==> src/rtl/exmem_pkg.sv <==
// Shared definitions for the EX/MEM pipeline buffer: control-bit positions,
// default widths and the redirect decision.
package exmem_pkg;

  localparam int CTRL_W = 6;

  localparam int JUMP       = 5;
  localparam int REG_WRITE  = 4;
  localparam int MEM_TO_REG = 3;
  localparam int MEM_WRITE  = 2;
  localparam int MEM_READ   = 1;
  localparam int BRANCH     = 0;

  localparam int DATA_W_DEF = 32;
  localparam int REG_W_DEF  = 5;
  localparam int CNT_W_DEF  = 16;

  typedef logic [CTRL_W-1:0] ctrl_t;

  // Jumps always redirect; branches redirect only when the ALU reports equality.
  function automatic logic pc_src_of(input ctrl_t ctrl, input logic zero);
    return (ctrl[BRANCH] && zero) || ctrl[JUMP];
  endfunction

endpackage

==> src/rtl/sat_counter.sv <==
// Up-counter that sticks at its all-ones value instead of wrapping.
module sat_counter #(
  parameter int CNT_W = 16
) (
  input  logic             clk,
  input  logic             rst_n,
  input  logic             inc,
  output logic [CNT_W-1:0] count
);

  // NOTE: sequential state uses non-blocking assignments so every register
  // samples pre-edge values, independent of block evaluation order.
  always_ff @(posedge clk or negedge rst_n) begin
    if (!rst_n) begin
      count <= '0;
    end else if (inc && (count != '1)) begin
      count <= count + CNT_W'(1);
    end
  end

endmodule

==> src/rtl/buffer_exmem_pipe.sv <==
// EX/MEM pipeline register with valid/ready handshake, flush, redirect
// resolution and a saturating back-pressure counter.
module buffer_exmem_pipe
  import exmem_pkg::*;
#(
  parameter int DATA_W = DATA_W_DEF,
  parameter int REG_W  = REG_W_DEF,
  parameter int CNT_W  = CNT_W_DEF
) (
  input  logic              clk,
  input  logic              rst_n,
  input  logic              flush,
  input  logic              in_valid,
  output logic              in_ready,
  input  logic [CTRL_W-1:0] in_ctrl,
  input  logic              in_zero,
  input  logic [DATA_W-1:0] in_branch_target,
  input  logic [DATA_W-1:0] in_alu_result,
  input  logic [DATA_W-1:0] in_store_data,
  input  logic [DATA_W-1:0] in_jump_target,
  input  logic [REG_W-1:0]  in_dest_reg,
  output logic              out_valid,
  input  logic              out_ready,
  output logic [CTRL_W-1:0] out_ctrl,
  output logic [DATA_W-1:0] out_alu_result,
  output logic [DATA_W-1:0] out_store_data,
  output logic [REG_W-1:0]  out_dest_reg,
  output logic              out_pc_src,
  output logic [DATA_W-1:0] out_redirect_pc,
  output logic [CNT_W-1:0]  stall_count
);

  logic              load;
  logic              valid_q;
  ctrl_t             ctrl_in;
  ctrl_t             ctrl_q;
  logic              pc_src_q;
  logic [DATA_W-1:0] alu_q;
  logic [DATA_W-1:0] store_q;
  logic [REG_W-1:0]  dest_q;
  logic [DATA_W-1:0] redirect_q;

  assign in_ready = !valid_q || out_ready;
  assign load     = in_valid && in_ready && !flush;

  // NOTE: assigning the default before the conditional override keeps
  // this combinational block from inferring a latch.
  always_comb begin
    ctrl_in = in_ctrl;
    if (in_dest_reg == '0) ctrl_in[REG_WRITE] = 1'b0;
  end

  always_ff @(posedge clk or negedge rst_n) begin
    if (!rst_n) begin
      valid_q    <= 1'b0;
      ctrl_q     <= '0;
      pc_src_q   <= 1'b0;
      alu_q      <= '0;
      store_q    <= '0;
      dest_q     <= '0;
      redirect_q <= '0;
    end else begin
      // Flush beats load; a consumed entry with nothing behind it empties the slot.
      if (flush)          valid_q <= 1'b0;
      else if (load)      valid_q <= 1'b1;
      else if (out_ready) valid_q <= 1'b0;

      if (load) begin
        ctrl_q     <= ctrl_in;
        pc_src_q   <= pc_src_of(in_ctrl, in_zero);
        alu_q      <= in_alu_result;
        store_q    <= in_store_data;
        dest_q     <= in_dest_reg;
        redirect_q <= in_ctrl[JUMP] ? in_jump_target : in_branch_target;
      end
    end
  end

  // Control outputs are gated so an empty slot can never issue side effects.
  assign out_valid       = valid_q;
  assign out_ctrl        = valid_q ? ctrl_q : '0;
  assign out_pc_src      = valid_q && pc_src_q;
  assign out_alu_result  = alu_q;
  assign out_store_data  = store_q;
  assign out_dest_reg    = dest_q;
  assign out_redirect_pc = redirect_q;

  sat_counter #(.CNT_W(CNT_W)) u_stall_cnt (
    .clk   (clk),
    .rst_n (rst_n),
    .inc   (valid_q && !out_ready),
    .count (stall_count)
  );

endmodule

==> config.mk <==
export PLATFORM = asap7
export DESIGN_NAME = buffer_exmem_pipe
export DESIGN_NICKNAME = d
export VERILOG_FILES = /design/src/rtl/exmem_pkg.sv /design/src/rtl/sat_counter.sv /design/src/rtl/buffer_exmem_pipe.sv
export SDC_FILE = /design/constraint.sdc
export NUM_CORES = 1
export LEC_CHECK = 0
export ABC_AREA = 1
export BUFFER_PORTS_ARGS = -buffer_cell BUFx4_ASAP7_75t_R
export CAP_MARGIN = 5
export CORE_UTILIZATION = 40
export CORNER = BC
export DETAILED_ROUTE_END_ITERATION = 6
export GPL_TIMING_DRIVEN = 0
export PLACE_DENSITY = 0.8
export SLEW_MARGIN = 5
export SYNTH_ARGS = -nofsm -noshare
export SYNTH_HDL_FRONTEND = slang
export SYNTH_SLANG_ARGS = --single-unit
==> constraint.sdc <==
# times in ps, capacitances in fF
create_clock -name clk -period 180 [get_ports clk]
set_input_delay 18 -clock clk [delete_from_list [all_inputs] [get_ports clk]]
set_output_delay 18 -clock clk [all_outputs]
set_load 1 [all_outputs]
Yosys cells after proc, flatten, opt, wreduce, memory -nomap -nowiden
Index checks and enable logic that the tools add are counted.
{"block": "word_totals", "ff_bits": 125, "input_bits": 145, "wordCells": 29}
{"block": "classes", "n_reduce_logical": 13, "n_mux": 6, "n_addsub": 1, "n_eq_ne": 1}
{"op": "32-bit 2-to-1 mux", "n": 1}
{"op": "16-bit by 1-bit adder with 16-bit output (second input constant)", "n": 1}
{"op": "16-bit inequality test (second input constant)", "n": 1}
{"op": "1-bit logical AND", "n": 6}
{"op": "6-bit 2-to-1 mux", "n": 1}
{"op": "5-bit logical NOT", "n": 1}
{"op": "1-bit 2-to-1 mux", "n": 4}
{"op": "1-bit logical NOT", "n": 3}
{"op": "3-bit nonzero test", "n": 1}
{"op": "1-bit logical OR", "n": 2}

Depth between registers and ports, before layout
Gate-level depths: netlist of the first run.
{"block": "depth", "ltp_word": 6, "depth_mapped": 9, "mapped_depth_nobuf": 7}

Modules after synthesis
From an unflattened synthesis of the first run, not the netlist that was laid out.
{"block": "unflattened", "hier_cells": 757, "hier_area_um2": 103.999}
{"module": "buffer_exmem_pipe", "seq_area_each_um2": 41.320, "area_each_um2": 87.334, "n_inst": 1, "cells_each": 633}
{"module": "sat_counter", "seq_area_each_um2": 6.065, "area_each_um2": 16.665, "n_inst": 1, "cells_each": 124}

Least setup slack after synthesis of the first run
OpenSTA, ideal clock, no wires.
{"block": "synth_path", "path_type": "register to register", "from": "register u_stall_cnt.count[1]", "to": "register u_stall_cnt.count[7]", "path_stages_with_launch": 7, "arrival_ps": 190.6, "t_required_ps": 165.3, "setup_ps": 14.7, "path_slack_ps": -25.3, "n_path_buf": 0, "synth_period_minus_slack_ps": 205.3, "path_cell_list": "DFFASRHQNx1 -> NOR2x1 -> NAND2x1 -> NOR2x2 -> NAND2x1 -> AND2x2 -> XOR2x2"}
{"block": "synth_via", "elab_chain_len": 2}
{"element": "start: declaration", "line_no": "sat_counter.sv:8", "text": "output logic [CNT_W-1:0] count"}
{"element": "start signal: assignment", "line_no": "sat_counter.sv:17", "text": "count <= count + CNT_W'(1);"}
{"element": "parallel branches: the longest is 2 deep, another holds 16-bit by 1-bit adder with 16-bit output"}
Several ways; the timed one is not identified.
A chain may end at the register's enable or synchronous reset.

Worst setup path after layout of the first run
{"block": "layout_path", "from": "register valid_q, in the netlist out_valid", "to": "register store_q[26], in the netlist out_store_data[26]"}
{"block": "layout_via", "elab_chain_len": 4}
{"element": "start: declaration", "line_no": "buffer_exmem_pipe.sv:34", "text": "logic valid_q;"}
{"element": "start signal: assignment", "line_no": "buffer_exmem_pipe.sv:55", "text": "valid_q <= 1'b0;"}
{"element": "start signal: assignment", "line_no": "buffer_exmem_pipe.sv:64", "text": "if (flush) valid_q <= 1'b0;"}
{"element": "start signal: assignment", "line_no": "buffer_exmem_pipe.sv:65", "text": "else if (load) valid_q <= 1'b1;"}
{"element": "1-bit logical NOT", "line_no": "buffer_exmem_pipe.sv:43", "text": "assign in_ready = !valid_q || out_ready;"}
{"element": "1-bit logical OR", "line_no": "buffer_exmem_pipe.sv:43"}
{"element": "1-bit logical AND (2 in series)", "line_no": "buffer_exmem_pipe.sv:44", "text": "assign load = in_valid && in_ready && !flush;"}
{"element": "end signal: assignment", "line_no": "buffer_exmem_pipe.sv:72", "text": "store_q <= in_store_data;"}
{"element": "end: declaration", "line_no": "buffer_exmem_pipe.sv:39", "text": "logic [DATA_W-1:0] store_q;"}
Every way passes these cells.

==> impl_results.md, run 1 <==
- Ratio of routed vias to standard cells: 5.89
- Beginning of the worst register-to-register path: out_valid
- Sequential area share after synthesis: 0.516
- # DRC: 0
- Number of CTS-inserted buffers: 17
- Max FO, Critical Path: 7
- Count of antenna-violating nets left after detailed routing: 0
- Number of slew-limit violations in the final report: 0
- Top-level port count: approximately 270
- Post-layout utilization of the core: 0.733
- Final antenna diode count: 0
- Mean routed wirelength per cell: 1.94 um
- Initial DRC Count: 158
- Width of the die: 17.2 um
- Routed vias: 9165
- Critical Path End Type: flip-flop
- H-tree depth reported by CTS: 4
- Leakage power of the design: 0.0902 uW
- FF+latch count, synth: 125
- Cells taking the most area after synthesis: DFFASRHQNx1_ASAP7_75t_R, NOR2x1_ASAP7_75t_R, AO21x1_ASAP7_75t_R, INVx1_ASAP7_75t_R, AND2x2_ASAP7_75t_R
- Largest net degree at the start of global routing: roughly 130
- Required time at the endpoint of the critical path: 226 ps
- Drt total wl: 3.03 mm
- Worst Max-Slew Pin Slew: 168 ps
- Post-layout nets: between 1500 and 2000
- Detailed placement HPWL: 1.77 mm
- Fraction of post-synthesis cell area in the top cell type by area: 0.516
- Crit path max-delay cell type: DFFASRHQNx1_ASAP7_75t_R
- Count of input and output buffers: 270
- Hold depth: 4
- Peak per-stage delay on the critical path: 42 ps
- Pre-CTS setup slack: -26.9 ps
- Cell-by-cell trace of the critical path: BUFx6f > NOR2x2 > INVx4 > AND3x4 > BUFx12f > BUFx12f > NOR2x1 > AO21x2
- CP top delay family: buffers and inverters
- Worst Hold Slack: roughly 2.4 ps
- Library cell used as clock root buffer: BUFx4_ASAP7_75t_R
- Worst Hold End: out_dest_reg[4]
- Share of flip-flops with an asynchronous set or reset: 1.00
- Final Power: 3860 uW
- Worst reg2reg path depth: 8
- Endpoint arrival time on the critical path: 232 ps
- Filler cell count in the final layout: ~890
- M3 Routed Length: 1.57 mm
- Setup repair after global routing missed its margin: yes
- Violations in the final reports: negative setup slack
- Count of TritonRoute iterations in the first routing pass: 3
- Final Hold Viols: 0
- Top achievable clock speed: 5380 MHz
- Max_slew headroom: 0.475
- Clock tree from TritonCTS: built
- Cell area after synthesis: 91.9 um^2
- Layout cell share with drive strength beyond 1: 0.556
- Power Density: 23500 nW/um^2
- Post-synth cell types: 23
- Cell type contributing the most total cell area after synthesis: DFFASRHQNx1_ASAP7_75t_R
- Outcome: finished, violations left
- Insertion delay to the later sink of the worst-skew pair: between 60 and 70 ps
- Worst supply voltage drop on vdd: 9.10 mV
- CP most frequent cell: BUFx12f_ASAP7_75t_R
- Die area: 294 um^2
- Post-Synthesis Cells: 664
- Post-synth top cells: NOR2x1_ASAP7_75t_R, INVx1_ASAP7_75t_R, DFFASRHQNx1_ASAP7_75t_R
- Clock tree skew after final layout: 4.37 ps
- Total Routing Usage GR: 0.111
- Chip height: 17.2 um
- Number of endpoints failing setup at the final stage: 35
- Sink count of the clock tree: around 130
- Flop2flop setup slack: -6 ps
- Crit path setup slack, layout: -5.92 ps
- Post-route standard cell area excluding fillers: 165 um^2
- Routed length on M2: 974 um
- Max Cap Viol: 0
- Commonest register cell after synthesis: DFFASRHQNx1_ASAP7_75t_R
- Most repeated cell in the gate-level netlist after synthesis: NOR2x1_ASAP7_75t_R
- Clock-pin slew of the registers on the worst-case setup and hold paths: about 11 ps
- Area overhead of the layout relative to synthesis: 79.1%
- Final worst path period share: 1.03
- Post-route minimum period: 186 ps
- Type of the worst setup path: flip-flop to flip-flop
- Yosys synthesis warning count: 1
- Global-route wire length before repair: between 4 and 5 mm
- Global-route congestion overflow total: 0
- Critical hold path startpoint: in_dest_reg[4]
- Type of the worst min-delay path: primary input to flip-flop
- Area inside the core boundary: 225 um^2
- FF-to-FF End: out_store_data[26]
- Max clock buf depth: 2
- Post-synthesis average cell area: 0.138 um^2
- Area after DPL: between 100 and 150 um^2
- Effective utilization at floorplan: 0.409
- Via count of the first global-routing pass: 8346
- Row cnt: 55
- Count of buffer and inverter cells on the critical path: 4
- Wire length on M4: 348 um
- Setup crit start kind: flip-flop
- GP Congestion: 0.544
## stage by stage
step	instances	setup TNS, ps
final	1556	-84.8
after global routing	1556	-324
after CTS	1465	-2.36
after detailed placement	1168	-2506
after global placement	1168	-2347
after floorplan	788	-605
## layout make-up
class | instances | area [um^2] | share of cell area
clock buffers | 21 | 4.30 | 0.0261
repair buffers | 627 | 55.7 | 0.339
inverters | 128 | 5.69 | 0.0346
flip-flops and latches | 125 | 47.4 | 0.288
plain buffers | 30 | 4.56 | 0.0277
well taps | 110 | 3.21 | 0.0195
multi-input cells | 380 | 37.3 | 0.227
tie cells | 125 | 5.47 | 0.0332
clock inverters | 10 | 0.919 | 0.00558
## where the power goes
part	leakage (uW)	switching, uW	internal [uW]
Clock	0.00482	476	707
Sequential	0.0142	162	1090
Combinational	0.0711	546	881
Total	0.0902	1180	2680
## cell families (layout without fill, tap and decap cells)
kind of cell / count (synthesis) / in the layout / synth area share
xor+xnor: 9 / 9 / 0.0157
flops: 125 / 125 / 0.516
compound gates: 155 / 155 / 0.156
other cells: 1 / 125 / 0.000476
buf+inv: 159 / 816 / 0.0993
simple gates: 215 / 216 / 0.213
## tightest hold or removal path: cells and delay by family
kind	cells	cell delay, ps
compound gates	1	14
buf+inv	3	41
## how the worst max path moves through the flow
stage,start,endpoint,cells after the start
3_5_place_dp,out_valid,out_store_data[31],8
6_report,out_valid,out_store_data[26],8
3_3_place_gp,out_valid,out_alu_result[20],8
2_1_floorplan,out_valid,out_alu_result[0],9
5_1_grt,out_valid,out_store_data[26],8
4_1_cts,out_valid,out_pc_src,4
## placed cells by master, fill, tap and decap left out, drive strengths merged
| master | count |
|---|---|
| AND2 | 40 |
| AND3 | 2 |
| AND4 | 3 |
| AO21 | 142 |
| AOI21 | 7 |
| BUF | 678 |
| DFFASRHQN | 125 |
| INV | 138 |
| NAND2 | 20 |
| NAND3 | 3 |
| NOR2 | 144 |
| NOR3 | 3 |
| OA21 | 2 |
| OAI21 | 4 |
| OR5 | 1 |
| TIEHI | 125 |
| XOR2 | 9 |
## what timing repair did
action	4_1_cts	5_1_grt
hold endpoints to repair	108	142
setup endpoints to repair	125	72
pin swaps	7	14
gates cloned	5	2
hold buffers	245	74
setup buffers	17	13
resized for setup	29	30
## layer usage
layer | up-vias | share of wire | GRT usage
M1 | 3430 | - | -
M2 | 4827 | 0.32 | 0.240
M3 | 755 | 0.52 | 0.227
M4 | 151 | 0.12 | 0.0408
M5 | 2 | 0.044 | 0.0369
M6 | 0 | 0 | 0
M7 | - | 0 | 0
Power figures use the tool's default switching activity.
==> inputs of run 2 (changes only) <==
Settings changed: PLACE_DENSITY 0.8 to 0.7.
==> run 2 against run 1 <==
Against the previous run:
- the run ends with negative hold slack, negative setup slack unresolved
- total power decreased by 1.4%
- routed wire length fell by 6.8%
- fmax is 2.3% higher
- non-clock buffer count fell by 7
- sequential power hardly changed
- final area fell by 0.46%
- setup slack improved by 4.2 ps
- combinational power about the same
- final cell count shrank 0.39%
- critical path type unchanged
- critical endpoint is now out_store_data[21]
- largest cell class unchanged
==> impl_results.md, run 2 (synthesis results as in run 1) <==
- Die area: 294 um^2 (unchanged)
- Endpoint arrival time on the critical path: 228 ps (-4 ps)
- Max_slew headroom: 0.00974 (-0.465)
- Number of slew-limit violations in the final report: 0 (unchanged)
- Max clock buf depth: 2 (unchanged)
- Chip height: 17.2 um (unchanged)
- FF-to-FF End: out_store_data[21]
- Worst supply voltage drop on vdd: 8.91 mV (-2.2%)
- Routed vias: 8868 (-3.2%)
- Number of endpoints failing setup at the final stage: 16 (-54%)
- Critical Path End Type: flip-flop
- Max FO, Critical Path: 8 (+1)
- Count of input and output buffers: 270 (unchanged)
- Violations in the final reports: negative hold slack, negative setup slack
- Number of instances in the placed design: 1168 (unchanged)
- GP Congestion: 0.540 (-0.75%)
- End point of the critical path: out_store_data[21]
- Beginning of the worst register-to-register path: out_valid
- Width of the die: 17.2 um (unchanged)
- Post-route standard cell area excluding fillers: 164 um^2 (-0.46%)
- Ratio of routed vias to standard cells: 5.72 (-2.9%)
- Row cnt: 55 (unchanged)
- Layout cell share with drive strength beyond 1: 0.555 (-0.00116)
- Mean routed wirelength per cell: 1.82 um (-6.4%)
- Worst reg2reg path depth: 8 (unchanged)
- Leakage power of the design: 0.0890 uW (-1.3%)
- Effective utilization at floorplan: 0.409 (unchanged)
- Global-route wire length before repair: 4.14 mm (-2.2%)
- Crit path setup slack, layout: -1.71 ps (+4.20 ps)
- Final Power: 3810 uW (-1.4%)
- Clock-pin slew of the registers on the worst-case setup and hold paths: 13 ps (+2 ps)
- Worst Hold Slack: -3.54 ps (-5.93 ps)
- Crit path max-delay cell type: DFFASRHQNx1_ASAP7_75t_R
- Area overhead of the layout relative to synthesis: 78.2%
- Count of buffer and inverter cells on the critical path: 4 (unchanged)
- Number of CTS-inserted buffers: 17 (unchanged)
- Most common library cell in the layout ignoring fill and taps: BUFx2_ASAP7_75t_R
- Type of the worst setup path: flip-flop to flip-flop
- Final antenna diode count: 0 (unchanged)
- Area inside the core boundary: 225 um^2 (unchanged)
- Via count of the first global-routing pass: 8204 (-1.7%)
- Library cell used as clock root buffer: BUFx4_ASAP7_75t_R
- Cell-by-cell trace of the critical path: BUFx6f > NOR2x2 > INVx4 > AND3x4 > BUFx12f > BUFx12f > NOR2x1 > AO21x2
- Clock tree skew after final layout: 4.41 ps (+0.0386 ps)
- Worst Max-Slew Pin Slew: 317 ps (+149 ps)
- Number of cells on the critical path: 8 (unchanged)
- Count of antenna-violating nets left after detailed routing: 0 (unchanged)
- Top-level port count: 271 (unchanged)
- Most frequent cells in the layout: BUFx2_ASAP7_75t_R, BUFx4_ASAP7_75t_R, INVx1_ASAP7_75t_R, DFFASRHQNx1_ASAP7_75t_R, TIEHIx1_ASAP7_75t_R
- Critical Path Start: out_valid
- Count of TritonRoute iterations in the first routing pass: 4 (+1)
- Area after DPL: 129 um^2 (unchanged)
- CP top delay family: buffers and inverters
- Final Non-Filler Cells: 1550 (-0.39%)
- Setup repair after global routing missed its margin: yes
- Global-route congestion overflow total: 0 (unchanged)
- Flop2flop setup slack: -2 ps (+4 ps)
- Required time at the endpoint of the critical path: 226 ps (about the same)
- Detailed placement HPWL: 1.78 mm (+0.68%)
- Final Hold Viols: 2 (+2)
- Largest net degree at the start of global routing: 126 (unchanged)
- Insertion delay to the later sink of the worst-skew pair: 63 ps (about the same)
- Type of the worst min-delay path: primary input to async pin
- Top achievable clock speed: 5500 MHz (+2.3%)
- Post-route minimum period: 182 ps (-4.20 ps)
- Outcome: finished, violations left
- CP most frequent cell: BUFx12f_ASAP7_75t_R
- Drt total wl: 2.82 mm (-6.8%)
- Filler cell count in the final layout: 1025 (+15%)
- Power Density: 23300 nW/um^2 (-0.93%)
- Final worst path period share: 1.01 (-0.0233)
- Max Cap Viol: 0 (unchanged)
- H-tree depth reported by CTS: 4 (unchanged)
- # DRC: 0 (unchanged)
- Clock tree from TritonCTS: built
- Setup crit start kind: flip-flop
- Total Routing Usage GR: 0.109 (-0.00218)
- Sink count of the clock tree: 125 (unchanged)
- Peak per-stage delay on the critical path: 42 ps (about the same)
- Initial DRC Count: 105 (-34%)
- Post-layout nets: 1572 (-0.44%)
==> run 2: changes by cell type in the layout (fill, tap and decap cells not counted), sizes merged <==
| cell | delta |
|---|---|
| CKINVDC | +2 |
| INV | +1 |
| BUF | -9 |
==> run 2: report_power, final <==
part / switching, uW / leakage (uW) / internal (uW)
Clock: 507 / 0.00465 / 649
Sequential: 161 / 0.0142 / 1090
Combinational: 529 / 0.0701 / 871
Total: 1200 / 0.0890 / 2610
==> run 2: per-layer routing <==
metal | wire length [um] | track usage | vias up
M7 | 0 | 0 | -
M6 | 0 | 0 | 0
M5 | 132 | 0.0391 | 0
M4 | 334 | 0.0522 | 156
M3 | 1380 | 0.214 | 648
M2 | 970 | 0.232 | 4647
M1 | - | - | 3417
==> run 2: through the flow <==
step / worst slack [ps] / setup TNS, ps / util
2_1_floorplan: -8.13 / -605 / -
3_3_place_gp: -25.7 / -2343 / 0.576
3_5_place_dp: -25.5 / -2348 / 0.576
4_1_cts: -0.193 / -0.331 / 0.694
5_1_grt: -8.25 / -220 / 0.730
6_report: -1.71 / -10.5 / 0.730
==> run 2: timing repair <==
item | in CTS | in global routing
gates resized for setup | 27 | 35
endpoints found under the hold margin | 109 | 80
setup buffers | 17 | 8
setup endpoints to repair | 125 | 71
pin swaps | 6 | 9
cloned | 4 | 1
hold buffers | 246 | 75
==> run 2: worst min path at each step <==
stage | from | endpoint
floorplan | rst_n | ctrl_q[0]
global placement | in_alu_result[15] | out_alu_result[15]
detailed placement | in_alu_result[15] | out_alu_result[15]
CTS | in_alu_result[21] | out_alu_result[21]
global route | in_ctrl[0] | ctrl_q[0]
finish | rst_n | out_redirect_pc[15]
==> run 2: final cells by class <==
type / count / area (um^2) / area share
multi-input cells: 380 / 37.3 / 0.228
inverters: 128 / 5.67 / 0.0346
tie cells: 125 / 5.47 / 0.0334
flip-flops and latches: 125 / 47.4 / 0.289
plain buffers: 30 / 4.74 / 0.0289
clock inverters: 13 / 1.68 / 0.0102
well taps: 110 / 3.21 / 0.0196
repair buffers: 620 / 54.5 / 0.333
clock buffers: 19 / 3.83 / 0.0234
==> inputs of run 3 (changes only) <==
==> constraint.sdc (replaced) <==
# times in ps, capacitances in fF
create_clock -name clk -period 180 [get_ports clk]
set_input_delay 18 -clock clk [delete_from_list [all_inputs] [get_ports clk]]
set_output_delay 18 -clock clk [all_outputs]
set_load 5 [all_outputs]
==> run 3 against run 2 <==
Against the previous run:
- the flow still finishes with violations (negative hold slack, negative setup slack)
- first-iteration DRC count up 3.8%
- total power is 8.6% higher
- die area is the same
- non-clock buffer count unchanged
- via count up 1.0%
- clock power grew 3%
- final area down 0.37%
- largest power group unchanged
- highest routed layer unchanged
==> impl_results.md, run 3 (synthesis results as in run 1) <==
- Critical Path Start: out_valid
- Type of the worst setup path: flip-flop to flip-flop
- Row cnt: 55 (unchanged)
- Worst Hold Slack: -0.709 ps (+2.83 ps)
- Final worst path period share: 1.04 (+0.0321)
- Worst reg2reg path depth: 8 (unchanged)
- Layout cell share with drive strength beyond 1: 0.554 (-0.000694)
- Power Density: 25400 nW/um^2 (+9.0%)
- Effective utilization at floorplan: 0.409 (unchanged)
- Max Cap Viol: 0 (unchanged)
- Filler cell count in the final layout: 1071 (+4.5%)
- Worst Max-Slew Pin Slew: 306 ps (-11.0 ps)
- Top achievable clock speed: 5330 MHz (-3.1%)
- Number of endpoints failing setup at the final stage: 45 (+29)
- Most frequent cells in the layout: BUFx2_ASAP7_75t_R, BUFx4_ASAP7_75t_R, DFFASRHQNx1_ASAP7_75t_R, TIEHIx1_ASAP7_75t_R, INVx1_ASAP7_75t_R
- Pre-CTS setup slack: -28.4 ps (-2.91 ps)
- Final Hold Viols: 1 (-1)
- Max clock buf depth: 2 (unchanged)
- Post-route standard cell area excluding fillers: 163 um^2 (-0.37%)
- Final Power: 4140 uW (+8.6%)
- Clock tree from TritonCTS: built
- Violations in the final reports: negative hold slack, negative setup slack
- Detailed placement HPWL: 1.76 mm (-1.4%)
- Post-layout utilization of the core: 0.727 (-0.00273)
- Post-route minimum period: 187 ps (+5.77 ps)
- Max FO, Critical Path: 7 (-1)
- Outcome: finished, violations left
- Total Routing Usage GR: 0.108 (-0.00153)
- Number of slew-limit violations in the final report: 0 (unchanged)
- Setup repair after global routing missed its margin: yes
- Beginning of the worst register-to-register path: out_valid
- Library cell used as clock root buffer: BUFx4_ASAP7_75t_R
- Clock-pin slew of the registers on the worst-case setup and hold paths: 13 ps (about the same)
- Area overhead of the layout relative to synthesis: 77.6%
- Count of TritonRoute iterations in the first routing pass: 4 (unchanged)
- Crit path setup slack, layout: -7.48 ps (-5.77 ps)
- H-tree depth reported by CTS: 4 (unchanged)
- FF-to-FF End: out_store_data[22]
- Initial DRC Count: 109 (+3.8%)
- Global-route congestion overflow total: 0 (unchanged)
- Die area: 294 um^2 (unchanged)
- Top-level port count: 271 (unchanged)
- Worst supply voltage drop on vdd: 10.0 mV (+13%)
- Via count of the first global-routing pass: 8028 (-2.1%)
- Ratio of routed vias to standard cells: 5.78 (+1.0%)
- Drt total wl: 2.84 mm (+0.82%)
- Critical Path End Type: flip-flop
- Count of antenna-violating nets left after detailed routing: 0 (unchanged)
- Sink count of the clock tree: 125 (unchanged)
- Global-route wire length before repair: 4.07 mm (-1.7%)
- Type of the worst min-delay path: primary input to async pin
- Number of CTS-inserted buffers: 17 (unchanged)
- Largest net degree at the start of global routing: 126 (unchanged)
- Count of input and output buffers: 270 (unchanged)
- Final antenna diode count: 0 (unchanged)
- Insertion delay to the later sink of the worst-skew pair: 63 ps (about the same)
- Chip height: 17.2 um (unchanged)
- Required time at the endpoint of the critical path: 227 ps (about the same)
- Most common library cell in the layout ignoring fill and taps: BUFx2_ASAP7_75t_R
- Area inside the core boundary: 225 um^2 (unchanged)
- GP Congestion: 0.551 (+2.1%)
- Leakage power of the design: 0.0892 uW (+0.26%)
- Endpoint arrival time on the critical path: 234 ps (+6 ps)
- Clock tree skew after final layout: 4.96 ps (+0.542 ps)
- Post-layout nets: 1572 (unchanged)
- Routed vias: 8957 (+1.0%)
- Width of the die: 17.2 um (unchanged)
- Flop2flop setup slack: -7 ps (-6 ps)
- Max_slew headroom: 0.0441 (+0.0344)
- Setup crit start kind: flip-flop
- # DRC: 0 (unchanged)
- Mean routed wirelength per cell: 1.83 um (+0.82%)
- Area after DPL: 129 um^2 (about the same)
==> run 3: worst max-delay path by stage <==
stage,to,slack [ps],cells after the start
floorplan,out_alu_result[0],-14,9
global placement,out_store_data[31],-28,8
detailed placement,out_store_data[28],-28,9
CTS,out_store_data[24],-5,8
global route,out_store_data[22],-13,8
finish,out_store_data[22],-7,8
==> run 3: area by class of cell <==
type	count	area (um^2)	share of cell area
Buffer	30	4.56	0.0280
Clock buffer	22	4.42	0.0271
Clock inverter	10	0.904	0.00554
Inverter	128	5.70	0.0349
Multi-Input combinational cell	380	37.1	0.227
Sequential cell	125	47.4	0.290
Tap cell	110	3.21	0.0197
Tie cell	125	5.47	0.0335
Timing Repair Buffer	620	54.5	0.334
==> run 3: repair_timing <==
item	4_1_cts	5_1_grt
cloned	4	0
setup endpoints to repair	125	124
hold buffers	244	68
hold endpoints to repair	108	69
resized for setup	46	16
pin swaps	10	10
setup buffers	14	21
==> run 3: through the flow <==
| stage | cells | setup TNS (ps) |
|---|---|---|
| 6_report | 1550 | -177 |
| 5_1_grt | 1550 | -538 |
| 4_1_cts | 1461 | -138 |
| 3_5_place_dp | 1168 | -2735 |
| 3_3_place_gp | 1168 | -2733 |
| 2_1_floorplan | 788 | -1224 |
==> run 3: power breakdown <==
group	internal (uW)	switching (uW)
Combinational	881	797
Sequential	1090	165
Clock	719	483
Total	2690	1450
==> run 3: routing by layer <==
layer / track usage / wire length, um / part of all wire / vias to the layer above
M3: 0.213 / 1420 / 0.50 / 666
M4: 0.0430 / 339 / 0.12 / 145
M1: - / - / - / 3417
M7: 0 / 0 / 0 / -
M6: 0 / 0 / 0 / 0
M2: 0.240 / 969 / 0.34 / 4729
M5: 0.0326 / 112 / 0.039 / 0
==> run 3: critical path, stage by stage (launching register included) <==
cell                     delay (ps)
DFFASRHQNx1_ASAP7_75t_R          42
BUFx6f_ASAP7_75t_R               17
NOR2x2_ASAP7_75t_R               10
INVx4_ASAP7_75t_R                 9
AND3x4_ASAP7_75t_R               23
BUFx12f_ASAP7_75t_R              20
BUFx12f_ASAP7_75t_R              18
NOR2x2_ASAP7_75t_R                8
AO21x2_ASAP7_75t_R               13
